[src/rtl/msg_pkg.sv]
// Shared types and defaults for the message framing front end.
package msg_pkg;

  localparam int unsigned MSG_LEN_DEFAULT = 9;
  localparam logic [7:0]  PAD_SPACE       = 8'h20;

  typedef enum logic {FILL, HOLD} asm_state_t;

  typedef logic [7:0] byte_t;

endpackage

[src/rtl/msg_frame_assembler.sv]
// Collects a valid/ready byte stream into one MSG_LEN-byte frame, padding short
// messages, and holds the frame until the downstream stage consumes it.
module msg_frame_assembler
  import msg_pkg::*;
#(
  parameter int unsigned MSG_LEN  = MSG_LEN_DEFAULT,
  parameter byte_t       PAD_BYTE = PAD_SPACE
) (
  input  logic                         clk,
  input  logic                         rst,
  input  logic [7:0]                   in_byte,
  input  logic                         in_valid,
  input  logic                         in_last,
  output logic                         in_ready,
  output logic [7:0]                   frame_out [0:MSG_LEN-1],
  output logic [$clog2(MSG_LEN+1)-1:0] frame_len,
  output logic                         frame_valid,
  input  logic                         frame_ready
);

  localparam int unsigned CW = $clog2(MSG_LEN);
  localparam int unsigned LW = $clog2(MSG_LEN + 1);

  asm_state_t     state_q;
  asm_state_t     state_d;
  logic [CW-1:0]  cnt_q;
  byte_t          slot_q [0:MSG_LEN-1];
  logic           accept;
  logic           close;
  logic           consume;

  always_ff @(posedge clk) begin
    if (rst) state_q <= FILL;
    else     state_q <= state_d;
  end

  always_comb begin
    state_d     = state_q;
    in_ready    = 1'b0;
    frame_valid = 1'b0;
    accept      = 1'b0;
    close       = 1'b0;
    consume     = 1'b0;
    unique case (state_q)
      FILL: begin
        in_ready = 1'b1;
        accept   = in_valid;
        close    = in_valid & (in_last | (cnt_q == CW'(MSG_LEN - 1)));
        if (close) state_d = HOLD;
      end
      HOLD: begin
        frame_valid = 1'b1;
        consume     = frame_ready;
        if (consume) state_d = FILL;
      end
    endcase
  end

  always_ff @(posedge clk) begin
    if (rst || consume) begin
      cnt_q     <= '0;
      frame_len <= '0;
      for (int unsigned i = 0; i < MSG_LEN; i++) slot_q[i] <= PAD_BYTE;
    end else if (accept) begin
      slot_q[cnt_q] <= in_byte;
      // cnt returns to 0 on close rather than on consume so it never leaves 0..MSG_LEN-1
      cnt_q <= close ? '0 : cnt_q + 1'b1;
      if (close) frame_len <= LW'(cnt_q) + LW'(1);
    end
  end

  assign frame_out = slot_q;

endmodule
[config.mk]
export PLATFORM = asap7
export DESIGN_NAME = msg_frame_assembler
export DESIGN_NICKNAME = d
export VERILOG_FILES = /design/src/rtl/msg_pkg.sv /design/src/rtl/msg_frame_assembler.sv
export SDC_FILE = /design/constraint.sdc
export NUM_CORES = 1
export LEC_CHECK = 0
export BUFFER_PORTS_ARGS = -buffer_cell BUFx3_ASAP7_75t_R
export CORE_MARGIN = 1
export CORE_UTILIZATION = 56
export CORNER = BC
export CTS_BUF_LIST = BUFx8_ASAP7_75t_R
export CTS_CLUSTER_DIAMETER = 5
export CTS_CLUSTER_SIZE = 30
export DETAILED_ROUTE_END_ITERATION = 6
export GPL_ROUTABILITY_DRIVEN = 0
export GPL_TIMING_DRIVEN = 0
export PLACE_DENSITY = 0.83
export SETUP_SLACK_MARGIN = 30.0
export SYNTH_ARGS = -nofsm -noshare
export SYNTH_HDL_FRONTEND = slang
export SYNTH_SLANG_ARGS = --single-unit
[constraint.sdc]
# times in ps, capacitances in fF
create_clock -name clk -period 200 [get_ports clk]
set_input_delay 60 -clock clk [delete_from_list [all_inputs] [get_ports clk]]
set_output_delay 60 -clock clk [all_outputs]
set_load 1 [all_outputs]
### After elaboration in Yosys (flattened, before gate mapping)

Index checks and enable logic that the tools add are counted.

| cells by class | value |
|---|---|
| add/subtract/negate cells | 1 |
| order comparisons | 2 |
| eq/ne operators | 1 |
| multiplexer cells | 12 |
| bitwise logic cells | 4 |
| reduce and logical (&&, ||, !) cells | 3 |

Operators with widths:

| kind | number |
|---|---|
| $bwmux W72 | 1 |
| $demux W8 S4 | 1 |
| $mux W8 | 1 |
| $mux W1 | 7 |
| $ge A5 B5 Y1 const B | 1 |
| $lt A5 B1 Y1 const B | 1 |
| $not A4 Y5 | 1 |
| $add A4 B1 Y4 const B | 1 |
| $eq A4 B4 Y1 const B | 1 |
| $mux W4 | 1 |
| $pmux W1 S2 | 1 |
| $reduce_and A2 Y1 | 1 |
| $and A1 B1 Y1 | 1 |
| $logic_and A1 B1 Y1 | 1 |
| $logic_or A1 B1 Y1 | 1 |
| $not A1 Y1 | 1 |
| $or A1 B1 Y1 | 1 |

| storage, ports and cells | value |
|---|---|
| bits in registers | 81 |
| word-level logic and storage cells | 35 |

### Logic depth before layout (Yosys ltp)

Gate-level depths: netlist of the first run.

| logic depth | value |
|---|---|
| depth in word-level cells | 6 |
| mapped depth | 8 |
| depth with buffers taken out | 4 |

### Worst setup path after synthesis of the first run

OpenSTA, ideal clock, no wires.

| timing path | value |
|---|---|
| path kind | input port to flip-flop |
| start point | in in_valid |
| end point | reg frame_len[2] |
| library setup time | 15.1 ps |
| arrival time | 179.0 ps |
| required time | 184.9 ps |
| path slack | 5.9 ps |
| stages | 7 |
| path buffers | 3 |
| path through | BUFx6f > AND3x1 > BUFx6f > AND4x1 > BUFx6f > OA21x2 > OA21x2 |

| on the way | value |
|---|---|
| word-level cells in the longest chain between the ends | 3 |

Ends and longest elaborated chain:

| what | line | RTL |
|---|---|---|
| from (decl) | msg_frame_assembler.sv:12 | `input logic in_valid,` |
| $and A1 B1 Y1 | msg_frame_assembler.sv:48 | `close = in_valid & (in_last \| (cnt_q == CW'(MSG_LEN - 1)));` |
| $mux W1 | msg_frame_assembler.sv:44 | `unique case (state_q)` |
| $reduce_and A2 Y1 (no source line) * | - |  |
| to (signal assigned) | msg_frame_assembler.sv:68 | `if (close) frame_len <= LW'(cnt_q) + LW'(1);` |
| to (decl) | msg_frame_assembler.sv:16 | `output logic [$clog2(MSG_LEN+1)-1:0] frame_len,` |

Every way passes the cells marked *; elsewhere a longest branch is shown, timed or not.
A chain may end at the register's enable or synchronous reset.

### Final worst setup path of the first run

| timing path | value |
|---|---|
| start point | reg state_q |
| end point | out frame_valid |

| on the way | value |
|---|---|
| word-level cells in the longest chain between the ends | 1 |

Ends and longest elaborated chain:

| what | line | RTL |
|---|---|---|
| from (decl) | msg_frame_assembler.sv:24 | `asm_state_t state_q;` |
| from (signal assigned) | msg_frame_assembler.sv:34 | `else state_q <= state_d;` |
| $mux W1 | msg_frame_assembler.sv:44 |  |
| to (decl) | msg_frame_assembler.sv:17 | `output logic frame_valid,` |

Every way passes these cells.

==> run summary, run 1 <==
Library cells used by synthesis - 31
Area grow syn2layout - 31.6%
DRC violations left - 0
Tot GR Track Use - 10.2%
Proportion of layout cells with a drive suffix above 1 - 52.2%
Mapped Nets - 410
Core area - 90.8 um2
Post-Syn Instances - 397
FMAX - 5550 MHz
Setup TNS - 0 ps
Most common flop cell mapped by yosys - DFFHQNx1
Critical path arrival - 120 ps
Worst rel slew slack - 88.6%
Total die area - 136 um2
Pwr Density - 18100 nW/um2
Startpoint types - register
CP max FO - 5
Async S/R FF share, synth - 0%
Pwr Total - 0.00124 W
CTS root buffer - BUFx8
Dominant cell type by area after synthesis - DFFHQNx1
Antenna Cells - 0
RSZ-0062 raised after global routing - yes
Hold_buf cts - 0
Final Hold Vio Count - 0
Vias in the first global route - 3717
Commonest cells post-synth - DFFHQNx1 (81), INVx1 (80), OA211x2 (66)
First-pass GRT wire length - 1.77 mm
Sequential-to-total area share from yosys stat - 45.3%
P_leak - 55.1 nW
Initial core utilization - 57.4%
Routing usage on M2 - 21.7%
Vias per cell - 6.67
M3 wire len - 606 um
Routed via count - 4026
Max-cap violations - 0
Global routing usage on M4 - 3.16%
Clk sinks - 81
Detailed-router iteration count before antenna repair - 4
Std cell rows - 35
DRT Wirelength - 1.22 mm
Post-Syn Area - 52.1 um2
I/O pin count - 91
CP endpoint kind - output pin
Status - complete, no violations
Synth top area cells - DFFHQNx1 (45%), OA211x2 (15%), NAND2x1 (7.6%)
M4 Wirelength - 134 um
Gr busiest metal - M2
M3 GRT Util - 21.4%
Total CTS buffers - 9
Tmin final - 180 ps
CTS tree - done
Max-slew violation count - 0
Clock skew - 2.57 ps
CTS H-tree depth - 3
Buffers on Ports - 89
Synth top area share - 45.3%
WP data required - 140 ps
Clk buf depth - 2
Most common cell in the netlist - DFFHQNx1
Fillers - 489
NumNets Final - 542
Worst ir drop on vdd - 8.55 mV
Die Y - 11.6 um
Die X - 11.6 um
Routed Antenna Nets - 0
1st-iter DRT viols - 80
Hold Crit Class - input port to register
Largest net degree at the start of global routing - 15
Post-Syn Area per Cell - 0.131 um2
WL/cell - 2.01 um
Gr ovfl total - 0
#FFs+latches synth - 81
Hpwl dp - 792 um
Final setup vio count - 0
Tcrit/Tclk final - 90.1%
Reg clk slew, reported paths - 13 ps
M2 wire length - 429 um
Worst Setup Path Type - register to output pin
Worst slew pin tran - 36.4 ps
YS warnings - 1
Worst-Skew Late Latency - 41 ps
## sequential cells by signal, summed over array words and instances (netlist names)
| register | count |
|---|---|
| frame_out | 72 |
| frame_len | 4 |
| state_q | 1 |
| cnt_q | 4 |
## worst paths after layout
path,start,end,slack (ps),cells past startpoint
worst min register to register,frame_out[5],frame_out[5],49,2
worst min-delay path,rst,state_q,29,2
worst max register to register,state_q,frame_out[61],22,7
worst max-delay path,state_q,frame_valid,20,3
## what timing repair did
action | CTS | global route
hold endpoints to repair | 0 | 0
setup endpoints to repair | 34 | 72
setup buffers | 15 | 10
pin swaps | 12 | 18
cloned | 2 | 5
resized for setup | 11 | 16
## worst max-delay path: stages, from the launching register on
cell      delay, ps
DFFHQNx1         41
BUFx6f           19
INVx4             7
BUFx6f           11
## report_power, final
group,total [W],switching (W),internal [W],leakage (nW)
logic,0.000134,0.0000687,0.0000651,40.2
clock network,0.000481,0.000237,0.000244,1.90
registers,0.000629,0.00000386,0.000625,13.0
total,0.00124,0.000310,0.000935,55.1
## metal layers
layer | part of all wire [%] | vias to the layer above
M4 | 11 | 58
M2 | 35 | 2131
M3 | 50 | 260
M7 | 0 | -
M5 | 3.7 | 0
M6 | 0 | 0
M1 | - | 1577
## cells in the final DEF (no fill, tap or decap), drive strengths merged
| master | instances |
|---|---|
| AOI21 | 2 |
| BUF | 160 |
| AO21 | 29 |
| OR3 | 4 |
| OR4 | 3 |
| OR2 | 15 |
| XOR2 | 1 |
| AND2 | 3 |
| OA211 | 66 |
| NAND2 | 47 |
| OR5 | 10 |
| NAND3 | 2 |
| OA21 | 5 |
| AO32 | 1 |
| AND3 | 7 |
| XNOR2 | 2 |
| INV | 89 |
| AO33 | 1 |
| NOR2 | 2 |
| DFFHQN | 81 |
| AND4 | 4 |
## final cells by class
| class | instances | area [um2] | share of cell area, % |
|---|---|---|---|
| well taps | 70 | 2.04 | 2.98 |
| plain buffers | 30 | 4.14 | 6.04 |
| repair buffers | 120 | 11.1 | 16.2 |
| clock buffers | 10 | 1.75 | 2.55 |
| inverters | 83 | 3.75 | 5.46 |
| multi-input cells | 204 | 21.7 | 31.6 |
| clock inverters | 6 | 0.510 | 0.744 |
| flip-flops and latches | 81 | 23.6 | 34.5 |
## cells by family (layout without fill, tap and decap cells)
kind of cell / Yosys count / after routing / synth area share (%)
buffers and inverters: 113 / 249 / 14.3
and+or+nand+nor: 97 / 97 / 18.0
AOI/OAI and AO/OA: 103 / 104 / 21.4
xor gates and xnor gates: 3 / 3 / 0.923
DFF: 81 / 81 / 45.3
## through the flow
step	worst slack [ps]	util (%)	std cells	hold WS [ps]	instance area, um2
after floorplan	9.10	-	397	45.7	52.4
after global placement	3.14	68.5	556	47.0	62.2
after detailed placement	1.73	68.5	556	48.2	62.2
after CTS	21.0	73.5	589	27.1	66.7
after global routing	17.5	75.5	604	29.1	68.6
final	19.8	75.5	604	29.4	68.6
Note: power is estimated with default switching activity, not from simulation.
==> inputs of run 2 (changes only) <==
Settings changed: PLACE_DENSITY 0.83 to 0.81.
==> run summary, run 2 (synthesis results as in run 1) <==
Status - complete, no violations (unchanged)
Worst rel slew slack - 85.0% (was 88.6%)
Buffers on Ports - 89 (unchanged)
Vias in the first global route - 3554 (was 3717)
Detailed-router iteration count before antenna repair - 4 (unchanged)
M4 Wirelength - 129 um (was 134 um)
I/O pin count - 91 (unchanged)
CP endpoint kind - output pin (unchanged)
FMAX - 5520 MHz (was 5550 MHz)
Startpoint types - register (unchanged)
First-pass GRT wire length - 1.72 mm (was 1.77 mm)
Vias per cell - 6.64 (was 6.67)
Clk sinks - 81 (unchanged)
Crit-path most repeated cell - BUFx6f (unchanged)
Post-DP Area - 62.2 um2 (unchanged)
Clk buf depth - 2 (unchanged)
Total CTS buffers - 9 (unchanged)
Worst slew pin tran - 48.0 ps (was 36.4 ps)
Max reg flops - 72 (unchanged)
Hold_buf cts - 0 (unchanged)
Final setup vio count - 0 (unchanged)
CTS tree - done (unchanged)
Non-Filler Instances - 593 (was 604)
Setup TNS - 0 ps (unchanged)
M3 GRT Util - 19.8% (was 21.4%)
Slowest Stage Delay on Critical Path - 41 ps (about the same)
Global routing usage on M4 - 3.43% (was 3.16%)
M3 wire len - 540 um (was 606 um)
Proportion of layout cells with a drive suffix above 1 - 51.6% (was 52.2%)
CP Cell Sequence - BUFx6f > INVx5 > BUFx6f (was BUFx6f > INVx4 > BUFx6f)
Hpwl dp - 765 um (was 792 um)
Gr busiest metal - M2 (unchanged)
Routing usage on M2 - 21.9% (was 21.7%)
NumNets Final - 532 (was 542)
Delay-heaviest family, CP - flip-flops (unchanged)
Final Hold Vio Count - 0 (unchanged)
Tmin final - 181 ps (was 180 ps)
P_leak - 53.8 nW (was 55.1 nW)
Worst-Skew Late Latency - 41 ps (about the same)
Pwr Density - 17800 nW/um2 (was 18100 nW/um2)
WP data required - 140 ps (about the same)
Worst ir drop on vdd - 6.75 mV (was 8.55 mV)
Antenna Cells - 0 (unchanged)
Reg clk slew, reported paths - 13 ps (about the same)
Std cell rows - 35 (unchanged)
Core area - 90.8 um2 (unchanged)
DRC violations left - 0 (unchanged)
Inst Count DP - 556 (unchanged)
WL/cell - 1.87 um (was 2.01 um)
M2 wire length - 397 um (was 429 um)
Worst Setup Path Type - register to output pin (unchanged)
CTS H-tree depth - 3 (unchanged)
Routed Antenna Nets - 0 (unchanged)
Largest net degree at the start of global routing - 14 (was 15)
RSZ-0062 raised after global routing - yes (unchanged)
Max-cap violations - 0 (unchanged)
Commonest non-fill, non-tap cell in the layout - BUFx3 (unchanged)
Slowest-stage cell, CP - DFFHQNx1 (unchanged)
Die Y - 11.6 um (unchanged)
Die X - 11.6 um (unchanged)
Commonest cells after routing, fill and taps aside - BUFx3 (100), INVx1 (81), DFFHQNx1 (80) (was BUFx3 (106), INVx1 (80), DFFHQNx1 (80))
Gr ovfl total - 0 (unchanged)
Tcrit/Tclk final - 90.6% (was 90.1%)
Routed via count - 3937 (was 4026)
Hold Crit Class - input port to register (unchanged)
Fillers - 465 (was 489)
Initial core utilization - 57.4% (unchanged)
Area grow syn2layout - 29.5% (was 31.6%)
DRT Wirelength - 1.11 mm (was 1.22 mm)
1st-iter DRT viols - 124 (was 80)
Tot GR Track Use - 9.89% (was 10.2%)
Critical path arrival - 121 ps (was 120 ps)
Max-slew violation count - 0 (unchanged)
Clock skew - 3.07 ps (was 2.57 ps)
CTS root buffer - BUFx8 (unchanged)
Total die area - 136 um2 (unchanged)
CP max FO - 5 (unchanged)
Final Cell Area - 67.5 um2 (was 68.6 um2)
Buf+Inv Stages, Crit Path - 3 (unchanged)
-- run 2: cell count changes in the layout (fill, tap and decap cells not counted), moves of 2 or more --
cell     delta
NAND2x1     -2
NAND2x2     +2
BUFx6f      -4
BUFx3       -6
-- run 2: worst paths after layout --
check,startpoint,endpoint,slack [ps],cells past startpoint
worst min register to register,frame_out[21],frame_out[21],49,2
worst max register to register,cnt_q[1],frame_out[32],21,8
worst max-delay path,state_q,frame_valid,19,3
worst min-delay path,rst,state_q,26,2
-- run 2: metrics by stage --
stage / total power (W) / util, % / setup slack, ps / hold WS [ps]
global route: 0.00122 / 74.3 / 16.0 / 25.9
finish: 0.00120 / 74.3 / 18.9 / 25.7
detailed placement: 0.000768 / 68.5 / 3.03 / 47.0
CTS: 0.00120 / 72.6 / 19.9 / 26.5
floorplan: 0.000726 / - / 9.10 / 45.7
global placement: 0.000766 / 68.5 / 3.73 / 47.0
-- run 2: metal layers --
layer / up-vias / part of all wire (%)
M7: - / 0
M6: 0 / 0
M5: 0 / 3.8
M4: 61 / 12
M3: 264 / 49
M2: 2058 / 36
M1: 1554 / -
-- run 2: area by class of cell --
class / instances / area [um2] / area share [%]
multi-input cells: 203 / 21.7 / 32.1
repair buffers: 111 / 10.2 / 15.2
clock inverters: 6 / 0.437 / 0.648
inverters: 83 / 3.75 / 5.55
clock buffers: 9 / 1.57 / 2.33
well taps: 70 / 2.04 / 3.03
flip-flops and latches: 81 / 23.6 / 35.0
plain buffers: 30 / 4.11 / 6.09
-- run 2: repair_timing --
item	in CTS	in global routing
pin swaps	5	15
gates resized for setup	7	15
setup buffers	13	5
endpoints found under the setup margin	34	60
cloned	1	3
-- run 2: where the power goes --
group	switching, W	internal [W]	leakage [nW]
logic	0.0000651	0.0000613	39.1
registers	0.00000364	0.000625	13.0
clock network	0.000227	0.000218	1.66
total	0.000295	0.000905	53.8
==> inputs of run 3 (changes only) <==
Settings changed: CORE_UTILIZATION 56 to 61, PLACE_DENSITY 0.81 to 0.87.
Clock period 200 ps to 217 ps, I/O delays scaled along.
==> run summary, run 3 (synthesis results as in run 1) <==
Total CTS buffers - 9 (unchanged)
Buffers on Ports - 89 (unchanged)
Slowest-stage cell, CP - DFFHQNx1 (unchanged)
Status - complete, no violations (unchanged)
Buf+Inv Stages, Crit Path - 3 (unchanged)
Std cell rows - 33 (was 35)
P_leak - 50.1 nW (was 53.8 nW)
Pwr Density - 17800 nW/um2 (about the same)
Slowest Stage Delay on Critical Path - 41 ps (about the same)
Core area - 81.8 um2 (was 90.8 um2)
Startpoint types - register (unchanged)
Max-slew violation count - 0 (unchanged)
DRT Wirelength - 1.09 mm (was 1.11 mm)
Delay-heaviest family, CP - flip-flops (unchanged)
Critical path arrival - 121 ps (about the same)
Antenna Cells - 0 (unchanged)
Setup WS post-layout - 31.1 ps (was 18.9 ps)
Tot GR Track Use - 10.7% (was 9.89%)
Area grow syn2layout - 25.1% (was 29.5%)
Clock skew - 2.45 ps (was 3.07 ps)
Tmin final - 186 ps
CP max FO - 7 (was 5)
Total die area - 126 um2 (was 136 um2)
Worst Setup Path Type - register to output pin (unchanged)
CTS tree - done (unchanged)
Vias per cell - 6.71 (was 6.64)
Largest net degree at the start of global routing - 15 (was 14)
Setup TNS - 0 ps (unchanged)
DRC violations left - 0 (unchanged)
Worst ir drop on vdd - 5.03 mV (was 6.75 mV)
Proportion of layout cells with a drive suffix above 1 - 48.4% (was 51.6%)
Hold_buf cts - 0 (unchanged)
Worst rel slew slack - 83.4% (was 85.0%)
CTS H-tree depth - 3 (unchanged)
CTS root buffer - BUFx8 (unchanged)
Layout Utilization - 79.7% (was 74.3%)
Clk buf depth - 2 (unchanged)
FMAX - 5380 MHz
Hold Crit Class - input port to register (unchanged)
1st-iter DRT viols - 103 (was 124)
Fillers - 403 (was 465)
WP data required - 152 ps (was 140 ps)
Max-cap violations - 0 (unchanged)
Commonest non-fill, non-tap cell in the layout - BUFx3 (unchanged)
Final setup vio count - 0 (unchanged)
CP Cell Sequence - BUFx6f > INVx4 > BUFx3 (was BUFx6f > INVx5 > BUFx6f)
Hpwl dp - 770 um (was 765 um)
Die Y - 11.2 um (was 11.6 um)
First-pass GRT wire length - 1.73 mm (was 1.72 mm)
Gr ovfl total - 0 (unchanged)
Max reg flops - 72 (unchanged)
Die X - 11.2 um (was 11.6 um)
WL/cell - 1.89 um (was 1.87 um)
Final Hold Vio Count - 0 (unchanged)
Routed Antenna Nets - 0 (unchanged)
Commonest cells after routing, fill and taps aside - BUFx3 (99), INVx1 (80), DFFHQNx1 (80) (was BUFx3 (100), INVx1 (81), DFFHQNx1 (80))
Routed via count - 3866 (was 3937)
NumNets Final - 518 (was 532)
Tcrit/Tclk final - 85.7%
CP endpoint kind - output pin (unchanged)
I/O pin count - 91 (unchanged)
Clk sinks - 81 (unchanged)
Initial core utilization - 63.7% (was 57.4%)
Detailed-router iteration count before antenna repair - 4 (unchanged)
Vias in the first global route - 3663 (was 3554)
Worst slack, placed - 15.6 ps (was 3.03 ps)
Worst-Skew Late Latency - 41 ps (about the same)
Worst slew pin tran - 53.2 ps (was 48.0 ps)
Reg clk slew, reported paths - 13 ps (about the same)
RSZ-0062 raised after global routing - yes (unchanged)
==> run 3: cell types whose count changed in the layout (fill, tap and decap cells not counted), moves of 2 or more <==
cell	delta
NAND2x1	+10
NAND2x2	-10
BUFx6f	-7
BUFx4	-2
BUFx4f	-2
BUFx8	+2
==> run 3: report_power, final <==
| group | total [W] | leakage (nW) | internal [W] | switching [W] |
|---|---|---|---|---|
| Sequential | 0.000580 | 13.0 | 0.000576 | 0.00000353 |
| Combinational | 0.000112 | 35.0 | 0.0000541 | 0.0000583 |
| Clock | 0.000467 | 2.03 | 0.000245 | 0.000222 |
| Total | 0.00116 | 50.1 | 0.000875 | 0.000284 |
==> run 3: per-layer routing <==
layer | wire [um] | share of wire (%) | global-route usage, % | up-vias
M4 | 125 | 11 | 3.45 | 61
M3 | 534 | 49 | 21.9 | 263
M1 | - | - | - | 1528
M7 | 0 | 0 | 0 | -
M2 | 389 | 36 | 23.4 | 2014
M6 | 0 | 0 | 0 | 0
M5 | 40 | 3.7 | 3.59 | 0
==> run 3: final cells by class <==
| cell class | instances | area, um2 | area share, % |
|---|---|---|---|
| Clock inverter | 5 | 0.467 | 0.716 |
| Multi-Input combinational cell | 203 | 21.0 | 32.3 |
| Sequential cell | 81 | 23.6 | 36.3 |
| Buffer | 30 | 3.94 | 6.04 |
| Inverter | 83 | 3.70 | 5.68 |
| Timing Repair Buffer | 97 | 8.54 | 13.1 |
| Clock buffer | 11 | 1.92 | 2.95 |
| Tap cell | 66 | 1.92 | 2.95 |
==> run 3: worst register-to-register path: stages, from the launching register on <==
cell and delay (ps):
DFFHQNx1 42, BUFx6f 19, INVx4 6, BUFx3 14, OR4x2 39, BUFx6f 20, OR2x2 17, OA211x2 25
==> run 3: worst paths after layout <==
| kind | start | to | slack, ps | cells after the start |
|---|---|---|---|---|
| max | state_q | frame_valid | 31 | 3 |
| min | rst | state_q | 31 | 2 |
| max reg2reg | state_q | frame_out[6] | 33 | 7 |
| min reg2reg | frame_out[21] | frame_out[21] | 48 | 2 |
==> run 3: per-stage QoR <==
step / power, W / hold WS [ps] / instance area (um2) / std cells
finish: 0.00116 / 31.1 / 65.2 / 576
global route: 0.00118 / 30.0 / 65.2 / 576
CTS: 0.00116 / 31.2 / 64.7 / 571
detailed placement: 0.000706 / 47.7 / 62.0 / 552
global placement: 0.000705 / 46.9 / 62.0 / 552
floorplan: 0.000668 / 45.7 / 52.3 / 397
==> run 3: what timing repair did <==
item | in CTS | in global routing
setup buffers | 3 | 5
gates cloned | 0 | 0
gates resized for setup | 1 | 1
endpoints found under the setup margin | 1 | 8
pin swaps | 0 | 1
